This run uses the IHP SG13G2 PDK with a modified .lib file. The gates' delay, capacitance and power values were changed, so the results differ from those of the original IHP SG13G2. The other PDK files (.lef, .gds, wire RC) are unchanged.

[src/rtl/muldiv_unit_if.sv]
// Request/response bundle between the EX stage (master) and the multiply/divide unit (slave).
interface muldiv_unit_if #(
  parameter int WIDTH = 32
);
  logic [WIDTH-1:0] A;
  logic [WIDTH-1:0] B;
  logic [3:0]       MULOp;
  logic             start;
  logic             busy;
  logic [WIDTH-1:0] HI;
  logic [WIDTH-1:0] LO;

  modport master (output A, B, MULOp, start, input busy, HI, LO);
  modport slave  (input A, B, MULOp, start, output busy, HI, LO);
endinterface

[src/rtl/muldiv_unit.sv]
// HI/LO multiply/divide unit: fixed-latency multiply, restoring divider, mthi/mtlo.
// Optional multiply-accumulate ops (madd/maddu/msub/msubu) are built only when MULDIV_MADD_EN is defined.
module muldiv_unit #(
  parameter int WIDTH      = 32,
  parameter int MUL_CYCLES = 5
) (
  input  logic          clk,
  input  logic          reset,
  muldiv_unit_if.slave  bus
);

  typedef enum logic [1:0] {IDLE, MUL, DIV} state_e;

  localparam logic [3:0] OP_MULT  = 4'd1;
  localparam logic [3:0] OP_MULTU = 4'd2;
  localparam logic [3:0] OP_DIV   = 4'd3;
  localparam logic [3:0] OP_DIVU  = 4'd4;
  localparam logic [3:0] OP_MTHI  = 4'd5;
  localparam logic [3:0] OP_MTLO  = 4'd6;
  localparam logic [3:0] OP_MADD  = 4'd7;
  localparam logic [3:0] OP_MADDU = 4'd8;
  localparam logic [3:0] OP_MSUB  = 4'd9;
  localparam logic [3:0] OP_MSUBU = 4'd10;

  localparam int MAX_CNT = (MUL_CYCLES > WIDTH) ? MUL_CYCLES : WIDTH;
  localparam int CNT_W   = $clog2(MAX_CNT + 1);

  state_e             state_q;
  logic               busy_q;
  logic [CNT_W-1:0]   cnt_q;
  logic [3:0]         op_q;
  logic [WIDTH-1:0]   a_q, b_q;
  logic [WIDTH-1:0]   hi_q, lo_q;
  logic [WIDTH-1:0]   rem_q, quo_q, dvs_q;

  logic               start_mul, start_div;
  logic [WIDTH-1:0]   a_mag, b_mag;
  logic               mul_signed, div_signed, a_neg, b_neg;
  logic [2*WIDTH-1:0] a_ext, b_ext, prod, mul_res;
  logic [WIDTH:0]     rem_shift, diff;
  logic               q_bit;
  logic [WIDTH-1:0]   rem_next, quo_next, div_hi, div_lo;

  // Start decode and operand magnitudes for the divider.
  always_comb begin
    start_mul = (bus.MULOp == OP_MULT) || (bus.MULOp == OP_MULTU);
`ifdef MULDIV_MADD_EN
    start_mul = start_mul || (bus.MULOp == OP_MADD) || (bus.MULOp == OP_MADDU) ||
                (bus.MULOp == OP_MSUB) || (bus.MULOp == OP_MSUBU);
`endif
    start_div = (bus.MULOp == OP_DIV) || (bus.MULOp == OP_DIVU);
    a_mag     = ((bus.MULOp == OP_DIV) && bus.A[WIDTH-1]) ? -bus.A : bus.A;
    b_mag     = ((bus.MULOp == OP_DIV) && bus.B[WIDTH-1]) ? -bus.B : bus.B;
  end

  // Multiply result, evaluated from the latched operands on the completion edge.
  always_comb begin
    mul_signed = (op_q == OP_MULT) || (op_q == OP_MADD) || (op_q == OP_MSUB);
    a_ext      = mul_signed ? {{WIDTH{a_q[WIDTH-1]}}, a_q} : {{WIDTH{1'b0}}, a_q};
    b_ext      = mul_signed ? {{WIDTH{b_q[WIDTH-1]}}, b_q} : {{WIDTH{1'b0}}, b_q};
    prod       = a_ext * b_ext;
    mul_res    = prod;
`ifdef MULDIV_MADD_EN
    if ((op_q == OP_MADD) || (op_q == OP_MADDU)) mul_res = {hi_q, lo_q} + prod;
    if ((op_q == OP_MSUB) || (op_q == OP_MSUBU)) mul_res = {hi_q, lo_q} - prod;
`endif
  end

  // One restoring step per cycle; rem_q < divisor keeps the trial inside WIDTH+1 bits.
  always_comb begin
    rem_shift  = {rem_q, quo_q[WIDTH-1]};
    diff       = rem_shift - {1'b0, dvs_q};
    q_bit      = ~diff[WIDTH];
    rem_next   = q_bit ? diff[WIDTH-1:0] : rem_shift[WIDTH-1:0];
    quo_next   = {quo_q[WIDTH-2:0], q_bit};
    div_signed = (op_q == OP_DIV);
    a_neg      = div_signed & a_q[WIDTH-1];
    b_neg      = div_signed & b_q[WIDTH-1];
    div_lo     = (a_neg ^ b_neg) ? -quo_next : quo_next;
    div_hi     = a_neg ? -rem_next : rem_next;
    if (dvs_q == '0) begin
      div_hi = a_q;
      div_lo = '1;
    end else if (div_signed && (a_q == {1'b1, {(WIDTH-1){1'b0}}}) && (b_q == '1)) begin
      div_hi = '0;
      div_lo = a_q;
    end
  end

  // NOTE: every register here is updated with <= so all reads see pre-edge values.
  always_ff @(posedge clk) begin
    if (reset) begin
      state_q <= IDLE;
      busy_q  <= 1'b0;
      cnt_q   <= '0;
      op_q    <= '0;
      a_q     <= '0;
      b_q     <= '0;
      hi_q    <= '0;
      lo_q    <= '0;
      rem_q   <= '0;
      quo_q   <= '0;
      dvs_q   <= '0;
    end else begin
      case (state_q)
        IDLE: begin
          if (bus.start) begin
            if (start_mul) begin
              op_q    <= bus.MULOp;
              a_q     <= bus.A;
              b_q     <= bus.B;
              cnt_q   <= CNT_W'(MUL_CYCLES);
              busy_q  <= 1'b1;
              state_q <= MUL;
            end else if (start_div) begin
              op_q    <= bus.MULOp;
              a_q     <= bus.A;
              b_q     <= bus.B;
              quo_q   <= a_mag;
              rem_q   <= '0;
              dvs_q   <= b_mag;
              cnt_q   <= CNT_W'(WIDTH);
              busy_q  <= 1'b1;
              state_q <= DIV;
            end else if (bus.MULOp == OP_MTHI) begin
              hi_q <= bus.A;
            end else if (bus.MULOp == OP_MTLO) begin
              lo_q <= bus.A;
            end
          end
        end
        MUL: begin
          if (cnt_q == CNT_W'(1)) begin
            {hi_q, lo_q} <= mul_res;
            busy_q       <= 1'b0;
            state_q      <= IDLE;
          end else begin
            cnt_q <= cnt_q - 1'b1;
          end
        end
        DIV: begin
          quo_q <= quo_next;
          rem_q <= rem_next;
          if (cnt_q == CNT_W'(1)) begin
            hi_q    <= div_hi;
            lo_q    <= div_lo;
            busy_q  <= 1'b0;
            state_q <= IDLE;
          end else begin
            cnt_q <= cnt_q - 1'b1;
          end
        end
        default: begin
          busy_q  <= 1'b0;
          state_q <= IDLE;
        end
      endcase
    end
  end

  assign bus.busy = busy_q;
  assign bus.HI   = hi_q;
  assign bus.LO   = lo_q;

endmodule

[src/flat_wrapper.sv]
// flat-port wrapper written by rule: the top's interface ports become plain ports
module muldiv_unit_flat 
#(
  parameter int WIDTH      = 32,
  parameter int MUL_CYCLES = 5
)
  (clk, reset, bus_A, bus_B, bus_MULOp, bus_start, bus_busy, bus_HI, bus_LO);
  muldiv_unit_if #(.WIDTH(WIDTH)) bus_i ();
  input  logic clk;
  input  logic reset;
  input wire logic [$bits(bus_i.A)-1:0] bus_A;
  input wire logic [$bits(bus_i.B)-1:0] bus_B;
  input wire logic [$bits(bus_i.MULOp)-1:0] bus_MULOp;
  input wire logic [$bits(bus_i.start)-1:0] bus_start;
  output wire logic [$bits(bus_i.busy)-1:0] bus_busy;
  output wire logic [$bits(bus_i.HI)-1:0] bus_HI;
  output wire logic [$bits(bus_i.LO)-1:0] bus_LO;
  assign bus_i.A = bus_A;
  assign bus_i.B = bus_B;
  assign bus_i.MULOp = bus_MULOp;
  assign bus_i.start = bus_start;
  assign bus_busy = bus_i.busy;
  assign bus_HI = bus_i.HI;
  assign bus_LO = bus_i.LO;
  muldiv_unit #(.WIDTH(WIDTH), .MUL_CYCLES(MUL_CYCLES)) u_core (.clk(clk), .reset(reset), .bus(bus_i));
endmodule
[config.mk]
export PLATFORM = ihp-sg13g2
export DESIGN_NAME = muldiv_unit_flat
export DESIGN_NICKNAME = d
export VERILOG_FILES = /design/src/rtl/muldiv_unit_if.sv /design/src/rtl/muldiv_unit.sv /design/src/flat_wrapper.sv
export SDC_FILE = /design/constraint.sdc
export NUM_CORES = 2
export LEC_CHECK = 0
export BUFFER_PORTS_ARGS = -buffer_cell sg13g2_buf_2
export CAP_MARGIN = 5
export CELL_PAD_IN_SITES_DETAIL_PLACEMENT = 1
export CELL_PAD_IN_SITES_GLOBAL_PLACEMENT = 1
export CORE_MARGIN = 35
export CORE_UTILIZATION = 44
export CTS_BUF_LIST = sg13g2_buf_8 sg13g2_buf_16
export DETAILED_ROUTE_END_ITERATION = 12
export LIB_FILES = /design/modified/sg13g2_stdcell_typ_1p20V_25C.lib
export PLACE_DENSITY_LB_ADDON = 0.12
export SKIP_LAST_GASP = 1
export SLEW_MARGIN = 20
export SYNTH_ARGS = -nofsm -noshare
export SYNTH_HDL_FRONTEND = slang
export SYNTH_SLANG_ARGS = --single-unit
export TNS_END_PERCENT = 1
[constraint.sdc]
create_clock -name clk -period 11.6 [get_ports clk]
set_clock_uncertainty 0.15 [all_clocks]
set_input_delay 2.32 -clock clk [delete_from_list [all_inputs] [get_ports clk]]
set_output_delay 2.32 -clock clk [all_outputs]
set_load 0.05 [all_outputs]
[ihp-sg13g2_excerpts/config.mk]
# Some lines of ihp-sg13g2/config.mk
# The design's config.mk overrides what is set with ?=.
export DONT_USE_CELLS += \
sg13g2_lgcp_1 \
sg13g2_sighold \
sg13g2_slgcp_1 \
sg13g2_dfrbp_2
export IO_PLACER_V ?= Metal2
export IO_PLACER_H ?= Metal3
export CORE_MARGIN ?= 17.5
export PLACE_DENSITY ?= 0.65
export MIN_ROUTING_LAYER    ?= Metal2
export MAX_ROUTING_LAYER    ?= Metal5
[ihp-sg13g2_excerpts/tech.lef]
# Some lines of ihp-sg13g2/lef/sg13g2_tech.lef
LAYER Metal1
  TYPE ROUTING ;
  DIRECTION HORIZONTAL ;
  PITCH 0.42 ;
  WIDTH 0.16 ;
END Metal1
LAYER Metal2
  TYPE ROUTING ;
  DIRECTION VERTICAL ;
  PITCH 0.48 ;
  WIDTH 0.20 ;
END Metal2
LAYER Metal3
  TYPE ROUTING ;
  DIRECTION HORIZONTAL ;
  PITCH 0.42 ;
  WIDTH 0.20 ;
END Metal3
LAYER Metal4
  TYPE ROUTING ;
  DIRECTION VERTICAL ;
  PITCH 0.48 ;
  WIDTH 0.20 ;
END Metal4
LAYER Metal5
  TYPE ROUTING ;
  DIRECTION HORIZONTAL ;
  PITCH 0.42 ;
  WIDTH 0.20 ;
END Metal5
# Some lines of ihp-sg13g2/lef/sg13g2_stdcell.lef
SITE CoreSite
  CLASS CORE ;
  SIZE 0.48 BY 3.78 ;
END CoreSite
[ihp-sg13g2_excerpts/setRC.tcl]
# Some lines of ihp-sg13g2/setRC.tcl
# Resistance in kohm and capacitance in pF, per um of wire. Final timing uses extracted values instead.
set_layer_rc -layer Metal2 -resistance 2.53519E-03 -capacitance 1.69121E-04
set_layer_rc -layer Metal3 -resistance 1.54329E-03 -capacitance 1.82832E-04
set_layer_rc -layer Metal4 -resistance 6.31424E-04 -capacitance 1.66454E-04
set_layer_rc -layer Metal5 -resistance 6.84051E-04 -capacitance 8.57431E-05
set_wire_rc -signal -resistance 2.07259E-03 -capacitance 1.73072E-04
set_wire_rc -clock -resistance 2.48603E-03 -capacitance 1.44812E-04
[ihp-sg13g2_excerpts/modified/cells.lib]
/* modified .lib: these are not the original PDK's values */
/* Excerpt of the modified library that the flow read. Cells: for some kinds of gate, the type with
   the most instances after synthesis. It also covers part of the worst setup path after synthesis.
   Some of that path's arcs have their delay table, with only the index points near the path's slews
   and loads. Of an arc's conditions, only those that set its delay on the path are kept. The other
   tables are samples, cut to their first index points. Other cells, attributes and tables are
   omitted. */
/* /design/modified/sg13g2_stdcell_typ_1p20V_25C.lib (modified) */
library (sg13g2_stdcell_typ_1p20V_25C) {
  delay_model : table_lookup;
  capacitive_load_unit (1,pf);
  leakage_power_unit : "1pW";
  time_unit : "1ns";
  voltage_unit : "1V";
  nom_voltage : 1.2;
  power_lut_template (POWER_7x7ds1) {
    variable_1 : input_transition_time;
    variable_2 : total_output_net_capacitance;
  }
  lu_table_template (TIMING_DELAY_7x7ds1) {
    variable_1 : input_net_transition;
    variable_2 : total_output_net_capacitance;
  }
  cell (sg13g2_a21oi_1) {
    area : 9.072;
    cell_leakage_power : 74.41;
    pin (Y) {
      direction : "output";
      function : "!((A1*A2)+B1)";
    }
    pin (A1) {
      direction : "input";
      capacitance : 0.00280295;
    }
    pin (A2) {
      direction : "input";
      capacitance : 0.00283603;
    }
    pin (B1) {
      direction : "input";
      capacitance : 0.00267681;
    }
  }
  cell (sg13g2_a221oi_1) {
    area : 14.5152;
    pin (Y) {
      direction : "output";
      function : "!((A1*A2)+(B1*B2)+C1)";
      timing () {
        related_pin : "A2";
        timing_sense : negative_unate;
        timing_type : combinational;
        when : "(A1 * B1 * !B2 * !C1)";
        cell_rise (TIMING_DELAY_7x7ds1) {
          index_1 ("0.0186, 0.0966");
          index_2 ("0.001, 0.0234, 0.039");
          values ( \
            "0.166069, 0.445591, 0.637713", \
            "0.208443, 0.489724, 0.682136" \
          );
        }
      }
    }
    pin (A1) {
      direction : "input";
      capacitance : 0.00275889;
    }
    pin (A2) {
      direction : "input";
      capacitance : 0.0027923;
    }
    pin (B1) {
      direction : "input";
      capacitance : 0.00271981;
    }
    pin (B2) {
      direction : "input";
      capacitance : 0.00280915;
    }
    pin (C1) {
      direction : "input";
      capacitance : 0.00265599;
    }
  }
  cell (sg13g2_and2_1) {
    area : 9.072;
    cell_leakage_power : 108.712;
    pin (X) {
      direction : "output";
      function : "(A*B)";
    }
    pin (A) {
      direction : "input";
      capacitance : 0.00213575;
    }
    pin (B) {
      direction : "input";
      capacitance : 0.00213034;
    }
  }
  cell (sg13g2_and4_1) {
    area : 14.5152;
    pin (X) {
      direction : "output";
      function : "(A*B*C*D)";
      timing () {
        related_pin : "D";
        timing_sense : positive_unate;
        timing_type : combinational;
        cell_rise (TIMING_DELAY_7x7ds1) {
          index_1 ("0.0186, 0.0966, 0.174");
          index_2 ("0.001, 0.0234");
          values ( \
            "0.254198, 0.404977", \
            "0.305067, 0.456543", \
            "0.342428, 0.495808" \
          );
        }
      }
    }
    pin (A) {
      direction : "input";
      capacitance : 0.00199061;
    }
    pin (B) {
      direction : "input";
      capacitance : 0.00209646;
    }
    pin (C) {
      direction : "input";
      capacitance : 0.0020926;
    }
    pin (D) {
      direction : "input";
      capacitance : 0.00209929;
    }
  }
  cell (sg13g2_buf_1) {
    area : 7.2576;
    cell_leakage_power : 105.904;
    pin (X) {
      direction : "output";
      function : "A";
      timing () {
        related_pin : "A";
        timing_sense : positive_unate;
        timing_type : combinational;
        cell_rise (TIMING_DELAY_7x7ds1) {
          index_1 ("0.0186, 0.0966");
          index_2 ("0.001, 0.0234");
          values ( \
            "0.0735573, 0.170666", \
            "0.122802, 0.220857" \
          );
        }
      }
    }
    pin (A) {
      direction : "input";
      capacitance : 0.00183335;
    }
  }
  cell (sg13g2_dfrbpq_1) {
    area : 48.9888;
    cell_leakage_power : 250.153;
    pin (Q) {
      direction : "output";
      function : "IQ";
      timing () {
        related_pin : "CLK";
        timing_sense : non_unate;
        timing_type : rising_edge;
        cell_rise (TIMING_DELAY_7x7ds1) {
          index_1 ("0.0186, 0.0966, 0.174");
          index_2 ("0.001, 0.0234, 0.039");
          values ( \
            "0.257915, 0.365567, 0.437039", \
            "0.319907, 0.428508, 0.500171", \
            "0.362261, 0.470662, 0.542307" \
          );
        }
      }
    }
    pin (CLK) {
      direction : "input";
      capacitance : 0.00293586;
    }
    pin (D) {
      direction : "input";
      capacitance : 0.0015048;
    }
    pin (RESET_B) {
      direction : "input";
      capacitance : 0.00539186;
    }
    ff (IQ,IQN) {
      clear : "RESET_B'";
      clocked_on : "CLK";
      next_state : "D";
    }
  }
  cell (sg13g2_inv_1) {
    area : 5.4432;
    cell_leakage_power : 48.5125;
    pin (Y) {
      direction : "output";
      function : "!(A)";
      timing () {
        related_pin : "A";
        timing_sense : negative_unate;
        timing_type : combinational;
        cell_rise (TIMING_DELAY_7x7ds1) {
          index_1 ("0.0186, 0.0966");
          index_2 ("0.001, 0.0234, 0.039");
          values ( \
            "0.0252946, 0.104423, 0.157609", \
            "0.0489951, 0.156676, 0.211981" \
          );
        }
      }
    }
    pin (A) {
      direction : "input";
      capacitance : 0.00260938;
    }
  }
  cell (sg13g2_mux2_1) {
    area : 18.144;
    cell_leakage_power : 216.778;
    pin (X) {
      direction : "output";
      function : "(!S*A0)+(S*A1)";
      timing () {
        related_pin : "A0";
        timing_sense : positive_unate;
        timing_type : combinational;
        cell_rise (TIMING_DELAY_7x7ds1) {
          index_1 ("0.0186, 0.0966");
          index_2 ("0.001, 0.0234, 0.039");
          values ( \
            "0.080873, 0.153164, 0.198604", \
            "0.117227, 0.189858, 0.235397" \
          );
        }
      }
    }
    pin (A0) {
      direction : "input";
      capacitance : 0.00286397;
    }
    pin (A1) {
      direction : "input";
      capacitance : 0.00297115;
    }
    pin (S) {
      direction : "input";
      capacitance : 0.00520182;
    }
  }
  cell (sg13g2_nand2_1) {
    area : 7.2576;
    cell_leakage_power : 42.2477;
    pin (Y) {
      direction : "output";
      function : "!(A*B)";
      internal_power () {
        related_pin : "B";
        rise_power (POWER_7x7ds1) {
          index_1 ("0.0186, 0.0966");
          index_2 ("0.001, 0.0234, 0.039");
          values ( \
            "0.00299231, 0.00321864, 0.00318078", \
            "0.0027583, 0.00300982, 0.00301779" \
          );
        }
      }
    }
    pin (A) {
      direction : "input";
      capacitance : 0.00346312;
    }
    pin (B) {
      direction : "input";
      capacitance : 0.00357374;
    }
  }
  cell (sg13g2_nand4_1) {
    area : 10.8864;
    pin (Y) {
      direction : "output";
      function : "!(A*B*C*D)";
      timing () {
        related_pin : "B";
        timing_sense : negative_unate;
        timing_type : combinational;
        cell_rise (TIMING_DELAY_7x7ds1) {
          index_1 ("0.0186, 0.0966, 0.174");
          index_2 ("0.001, 0.0234");
          values ( \
            "0.0459278, 0.139145", \
            "0.0880339, 0.203113", \
            "0.11146, 0.25501" \
          );
        }
      }
    }
    pin (A) {
      direction : "input";
      capacitance : 0.00344524;
    }
    pin (B) {
      direction : "input";
      capacitance : 0.00361241;
    }
    pin (C) {
      direction : "input";
      capacitance : 0.00363488;
    }
    pin (D) {
      direction : "input";
      capacitance : 0.00359921;
    }
  }
  cell (sg13g2_nor2_1) {
    area : 7.2576;
    cell_leakage_power : 46.4372;
    pin (Y) {
      direction : "output";
      function : "!(A+B)";
    }
    pin (A) {
      direction : "input";
      capacitance : 0.00243254;
    }
    pin (B) {
      direction : "input";
      capacitance : 0.00233525;
    }
  }
  cell (sg13g2_nor3_1) {
    area : 9.072;
    pin (Y) {
      direction : "output";
      function : "!(A+B+C)";
      timing () {
        related_pin : "B";
        timing_sense : negative_unate;
        timing_type : combinational;
        cell_fall (TIMING_DELAY_7x7ds1) {
          index_1 ("0.0966, 0.174");
          index_2 ("0.001, 0.0234");
          values ( \
            "0.0599727, 0.133288", \
            "0.0770969, 0.171401" \
          );
        }
      }
    }
    pin (A) {
      direction : "input";
      capacitance : 0.00240878;
    }
    pin (B) {
      direction : "input";
      capacitance : 0.00241781;
    }
    pin (C) {
      direction : "input";
      capacitance : 0.00231901;
    }
  }
  cell (sg13g2_o21ai_1) {
    area : 9.072;
    cell_leakage_power : 106.378;
    pin (Y) {
      direction : "output";
      function : "!((A1+A2)*B1)";
      timing () {
        related_pin : "B1";
        timing_sense : negative_unate;
        timing_type : combinational;
        when : "(!A1 * A2)";
        cell_fall (TIMING_DELAY_7x7ds1) {
          index_1 ("0.0186, 0.0966, 0.174");
          index_2 ("0.001, 0.0234");
          values ( \
            "0.0351124, 0.144234", \
            "0.0590165, 0.189641", \
            "0.07171, 0.228457" \
          );
        }
      }
      internal_power () {
        related_pin : "B1";
        rise_power (POWER_7x7ds1) {
          index_1 ("0.0186, 0.0966");
          index_2 ("0.001, 0.0234");
          values ( \
            "0.00312431, 0.00407176", \
            "0.00284137, 0.00363633" \
          );
        }
      }
    }
    pin (A1) {
      direction : "input";
      capacitance : 0.00343898;
    }
    pin (A2) {
      direction : "input";
      capacitance : 0.00340741;
    }
    pin (B1) {
      direction : "input";
      capacitance : 0.00327382;
    }
  }
  cell (sg13g2_or2_1) {
    area : 9.072;
    cell_leakage_power : 73.5328;
    pin (X) {
      direction : "output";
      function : "(A+B)";
    }
    pin (A) {
      direction : "input";
      capacitance : 0.00261688;
    }
    pin (B) {
      direction : "input";
      capacitance : 0.00243495;
    }
  }
  cell (sg13g2_or3_1) {
    area : 12.7008;
    pin (X) {
      direction : "output";
      function : "(A+B+C)";
      timing () {
        related_pin : "C";
        timing_sense : positive_unate;
        timing_type : combinational;
        cell_rise (TIMING_DELAY_7x7ds1) {
          index_1 ("0.0186, 0.0966, 0.174");
          index_2 ("0.001, 0.0234, 0.039");
          values ( \
            "0.106031, 0.230341, 0.311755", \
            "0.174177, 0.300176, 0.381845", \
            "0.21699, 0.345215, 0.427324" \
          );
        }
      }
    }
    pin (A) {
      direction : "input";
      capacitance : 0.00274988;
    }
    pin (B) {
      direction : "input";
      capacitance : 0.00267929;
    }
    pin (C) {
      direction : "input";
      capacitance : 0.00254726;
    }
  }
  cell (sg13g2_tiehi) {
    area : 7.2576;
    cell_leakage_power : 47.0335;
    pin (L_HI) {
      direction : "output";
      function : "1";
    }
  }
  cell (sg13g2_xnor2_1) {
    area : 14.5152;
    cell_leakage_power : 93.4882;
    pin (Y) {
      direction : "output";
      function : "!(A^B)";
      timing () {
        related_pin : "A";
        timing_sense : positive_unate;
        timing_type : combinational;
        when : "B";
        cell_rise (TIMING_DELAY_7x7ds1) {
          index_1 ("0.0186, 0.0966");
          index_2 ("0.001, 0.0234");
          values ( \
            "0.142933, 0.27617", \
            "0.203664, 0.338831" \
          );
        }
      }
      internal_power () {
        related_pin : "B";
        rise_power (POWER_7x7ds1) {
          index_1 ("0.0186, 0.0966, 0.174");
          index_2 ("0.001, 0.0234, 0.039");
          values ( \
            "0.0139207, 0.0138628, 0.013547", \
            "0.0133306, 0.0136065, 0.0135394", \
            "0.0133403, 0.0136309, 0.0135346" \
          );
        }
      }
    }
    pin (A) {
      direction : "input";
      capacitance : 0.00460987;
    }
    pin (B) {
      direction : "input";
      capacitance : 0.00417241;
    }
  }
}
(results with the modified .lib)
# --- Cells and area after synthesis, for the excerpt's cell types ---
synth_cells_by_type:
  columns: ["cell_type", "n", "total_area_um2"]
  rows:
  - ["nand2_1", 2260, 16402.2]
  - ["xnor2_1", 2228, 32339.9]
  - ["o21ai_1", 1384, 12555.6]
  - ["buf_1", 1336, 9696.2]
  - ["nor2_1", 1046, 7591.4]
  - ["a21oi_1", 985, 8935.9]
  - ["inv_1", 370, 2014.0]
  - ["and2_1", 325, 2948.4]
  - ["nand4_1", 320, 3483.6]
  - ["or2_1", 289, 2621.8]
  - ["a221oi_1", 282, 4093.3]
  - ["nor3_1", 256, 2322.4]
  - ["dfrbpq_1", 237, 11610.3]
  - ["or3_1", 104, 1320.9]
  - ["mux2_1", 78, 1415.2]
  - ["and4_1", 52, 754.8]
  - ["tiehi", 1, 7.3]
  - ["other types (25)", 3321, 43095.1]
  - ["all cells", 14874, 163208.4]

# --- Cell delays on the worst setup path before layout ---
# Ideal clock, no wire load.
synth_launch:
  path_kind: "reg-to-reg"
  launch_clock_arrival_ns: 0.0000
synth_path_arcs:
  columns: ["cell_type", "pins", "edge_in_out", "in_slew_ns", "load_cap_pF", "arc_delay_ns", "out_arrival_ns"]
  rows:
  - ["dfrbpq_1", "CLK to Q", "rise to rise", 0.0000, 0.0070, 0.2722, 0.2722]
  - ["buf_8", "A to X", "rise to rise", 0.0666, 0.0234, 0.1302, 0.4024]
  - ["and2_1", "B to X", "rise to rise", 0.0404, 0.0019, 0.1495, 0.5519]
  - ["buf_1", "A to X", "rise to rise", 0.0424, 0.0120, 0.1362, 0.6882]
  - ["xnor2_1", "A to Y", "rise to rise", 0.0871, 0.0049, 0.2198, 0.9079]
  - ["and3_1", "C to X", "rise to rise", 0.1534, 0.0019, 0.2734, 1.1813]
  - ["buf_1", "A to X", "rise to rise", 0.0539, 0.0099, 0.1346, 1.3159]
  - ["or3_1", "B to X", "rise to rise", 0.0757, 0.0019, 0.1748, 1.4908]
  - ["buf_1", "A to X", "rise to rise", 0.0498, 0.0087, 0.1268, 1.6176]
  - ["and4_1", "D to X", "rise to rise", 0.0686, 0.0019, 0.2926, 1.9102]
  - ["buf_1", "A to X", "rise to rise", 0.0652, 0.0122, 0.1518, 2.0620]
  - ["or3_1", "C to X", "rise to rise", 0.0893, 0.0019, 0.1726, 2.2346]
  - ["[27 not listed]", null, null, null, null, null, null]
  - ["a21oi_2", "A1 to Y", "rise to fall", 0.0846, 0.0068, 0.1028, 7.8072]
  - ["buf_8", "A to X", "fall to fall", 0.0709, 0.0169, 0.1385, 7.9457]
  - ["o21ai_1", "A2 to Y", "fall to rise", 0.0351, 0.0029, 0.0902, 8.0359]
  - ["a22oi_1", "A2 to Y", "rise to fall", 0.0784, 0.0067, 0.1358, 8.1717]
  - ["o21ai_1", "A1 to Y", "fall to rise", 0.0987, 0.0114, 0.1959, 8.3676]
  - ["o21ai_1", "B1 to Y", "rise to fall", 0.1730, 0.0035, 0.0890, 8.4566]
  - ["nand4_1", "B to Y", "fall to rise", 0.0684, 0.0070, 0.1018, 8.5584]
  - ["buf_8", "A to X", "rise to rise", 0.1000, 0.0163, 0.1492, 8.7076]
  - ["a21oi_2", "A1 to Y", "rise to fall", 0.0378, 0.0047, 0.0714, 8.7790]
  - ["xor2_1", "A to X", "fall to fall", 0.0651, 0.0028, 0.2151, 8.9941]
  - ["a221oi_1", "A2 to Y", "fall to rise", 0.0941, 0.0024, 0.2248, 9.2189]
  - ["nor3_1", "B to Y", "rise to fall", 0.1494, 0.0015, 0.0737, 9.2925]
synth_capture:
  arrival_ns: 9.2925
  t_required_ns: 11.2360
  setup_slack_ns: 1.9434

(results with the modified .lib)
==> results.ini <==
[global_routing]
grt_pass1_wl_um=831000
antenna_found_initial=10
grt_max_degree=9
first_global_vias=104178
overflow=0
track_usage=0.156

[routing]
vias=110419
dr_wl_metal4_um=59700
vias_per_cell=6.63
top_layer=Metal5
drt-initial-drc-count=8829
wl_metal3_um=249000
wl_um=592000
wire_per_inst_um=35.5
wl_metal2_um=280000
drc_errors=0
antenna_left=0
firstDrtPassIters=7

[critical_path]
criticalPathCategory=reg2reg
startpoint_type=flop
crit_top_cell=buf_2
arrival_ns=11.98
end_kind=flop
cp.required_ns=11.65
crit_fanout=4
max_stage_delay_ns=0.51
crit_path_top_delay_cell=xnor2_1

[clocking]
cts_tree=done
insertion_delay_ns=0.46
numCtsBuffers=40
clk_pin_slew_ns=0.04
clockRootBuffer=buf_16
cts_buffer_depth=3
cts_num_sinks=237
holdBufCountCts=0
htreeDepth=3

[power]
ir_drop_uv=4420
leakage_uw=8.61
powerDensity_nw_per_um2=20.5

[timing]
slew_headroom=0.553
grt_setup_unrepaired=true
fin_crit_sh=1.03
fin_crit_ns=11.93
final.setup.worst_slack_ns=-0.326
drv_slew=0
drv_fanout=0
finalHoldViolCount=0
clock.fmax_mhz=83.9
worst_pin_slew_ns=1.12
setup_viol_count_final=9

[yosys]
synth-seq-cells=237
yosys-top-cells-area=xnor2_1 (20%), nand2_1 (10%), o21ai_1 (7.7%)
synth.most_common_cell=nand2_1
seq_area_frac_synth=0.0711
synth_cell_types=42
synthTopCellsByCount=nand2_1 (2260), xnor2_1 (2228), o21ai_1 (1384), buf_1 (1336), nor2_1 (1046)
syn_inst=14874
syn_avg_cell_area_um2=11.0
ys_warn_count=1
synthFlopType=dfrbpq_1
synth_top_area_frac=0.198
syn_area_um2=163000
yosys.area.top_type=xnor2_1

[placement]
post-place-ws_ns=-1.28
place_congestion=0.573
dp_hpwl_um=511000
dp_cells=16080
io_buffers=135

[run_status]
violations=setup timing
run_status=finished, violations left

[final_layout]
utilization=0.471
n_fill_cell=29709
multi_input_area_um2=129000
nNetsFinal=16722
area_growth_pct=6.11
drive_above_1_share=0.0563
stdcell_count=16656
regArea_um2=11600

[floorplanning]
core_region_area_um2=368000
die_area_um2=461000
ioPinCount=136
fp.dieH_um=679
initial_utilization=0.443
tap_cells=0
placement_rows=160
die_w_um=679

[job]
drv_cap=0

[min_path]
hp-class=reg2reg

-- through the flow --
| step | TNS (ns) | hold WS, ns | area, um2 | total power, uW |
|---|---|---|---|---|
| floorplan | 0 | 0.344 | 165000 | 2390 |
| global placement | -8.85 | 0.285 | 166000 | 2650 |
| detailed placement | -15.15 | 0.287 | 166000 | 2680 |
| CTS | -0.00878 | 0.306 | 170000 | 3490 |
| global route | -11.12 | 0.333 | 173000 | 3660 |
| finish | -2.24 | 0.310 | 173000 | 3560 |
-- final timing paths --
| check | end | from | slack, ns | depth (start not counted) |
|---|---|---|---|---|
| worst max register to register | u_core.bus.HI[24]$_SDFFE_PP0P_ | u_core.b_q[30]$_SDFFE_PP0P_ | -0.33 | 46 |
| worst max-delay path | u_core.bus.HI[24]$_SDFFE_PP0P_ | u_core.b_q[30]$_SDFFE_PP0P_ | -0.33 | 46 |
| worst min register to register | u_core.bus.LO[31]$_SDFFE_PP0P_ | u_core.bus.LO[31]$_SDFFE_PP0P_ | 0.31 | 2 |
| worst min-delay path | u_core.bus.LO[31]$_SDFFE_PP0P_ | u_core.bus.LO[31]$_SDFFE_PP0P_ | 0.31 | 2 |
-- layout make-up --
cell class,count,share of cell area
sequential,237,0.0672
clock buffer,42,0.0109
multi-input combinational,12288,0.742
clock inverter,3,0.000189
tie,237,0.00993
timing repair buffer,3476,0.158
antenna,2,0.0000629
inverter,371,0.0117
-- state kept, by name, summed over array words and instances, names as in the netlist --
signal and cells:
u_core.a_q 32, u_core.b_q 32, u_core.bus.HI 32, u_core.bus.LO 32, u_core.bus.busy 1, u_core.cnt_q 6
u_core.dvs_q 32, u_core.op_q 4, u_core.quo_q 32, u_core.rem_q 32, u_core.state_q 2
-- cells in the final DEF (no fill, tap or decap), types with 102 or more instances in the layout --
cell type	count
nor2_1	1044
or3_1	102
xnor2_1	2228
nand2_1	2244
nand4_1	320
dfrbpq_1	218
a21oi_1	973
buf_2	719
a21o_1	376
nand2b_1	306
xor2_1	744
nor4_1	105
o21ai_1	1384
or2_1	288
and2_1	325
nor2b_1	192
and3_1	126
nor3_1	252
a221oi_1	282
buf_1	2690
tiehi	237
a22oi_1	398
inv_1	370
nand3_1	311
-- critical path, delay by kind of cell, from the launching register on --
| kind | cells | cell delay, ns |
|---|---|---|
| flops | 1 | 0.32 |
| compound gates | 8 | 1.60 |
| xor+xnor | 14 | 4.21 |
| buf+inv | 14 | 3.08 |
| simple gates | 10 | 2.34 |
-- cell families (layout without fill, tap and decap cells) --
family,after synthesis,after routing,share of synthesized area
AOI/OAI and AO/OA,3440,3440,0.214
xor gates and xnor gates,2972,2972,0.264
buffers and inverters,2348,3892,0.142
DFF,237,237,0.0711
muxes,79,79,0.00890
other,1,239,0.0000445
and+or+nand+nor,5797,5797,0.300
-- power breakdown --
group | internal (uW) | total, uW | switching [uW]
Clock | 496 | 822 | 318
Combinational | 491 | 1190 | 693
Sequential | 1530 | 1550 | 18.5
Total | 2520 | 3560 | 1030
-- repair_timing --
action / CTS / global route
setup buffers: 221 / 308
gates resized for setup: 96 / 146
endpoints found under the setup margin: 28 / 31
pin swaps: 196 / 299
cloned: 0 / 0
-- layer usage --
| metal | global-route usage | vias up |
|---|---|---|
| Metal3 | 0.240 | 5444 |
| Metal1 | - | 52498 |
| Metal5 | 0.00169 | - |
| Metal2 | 0.365 | 52310 |
| Metal4 | 0.0299 | 167 |
Note: power is estimated with default switching activity, not from simulation.
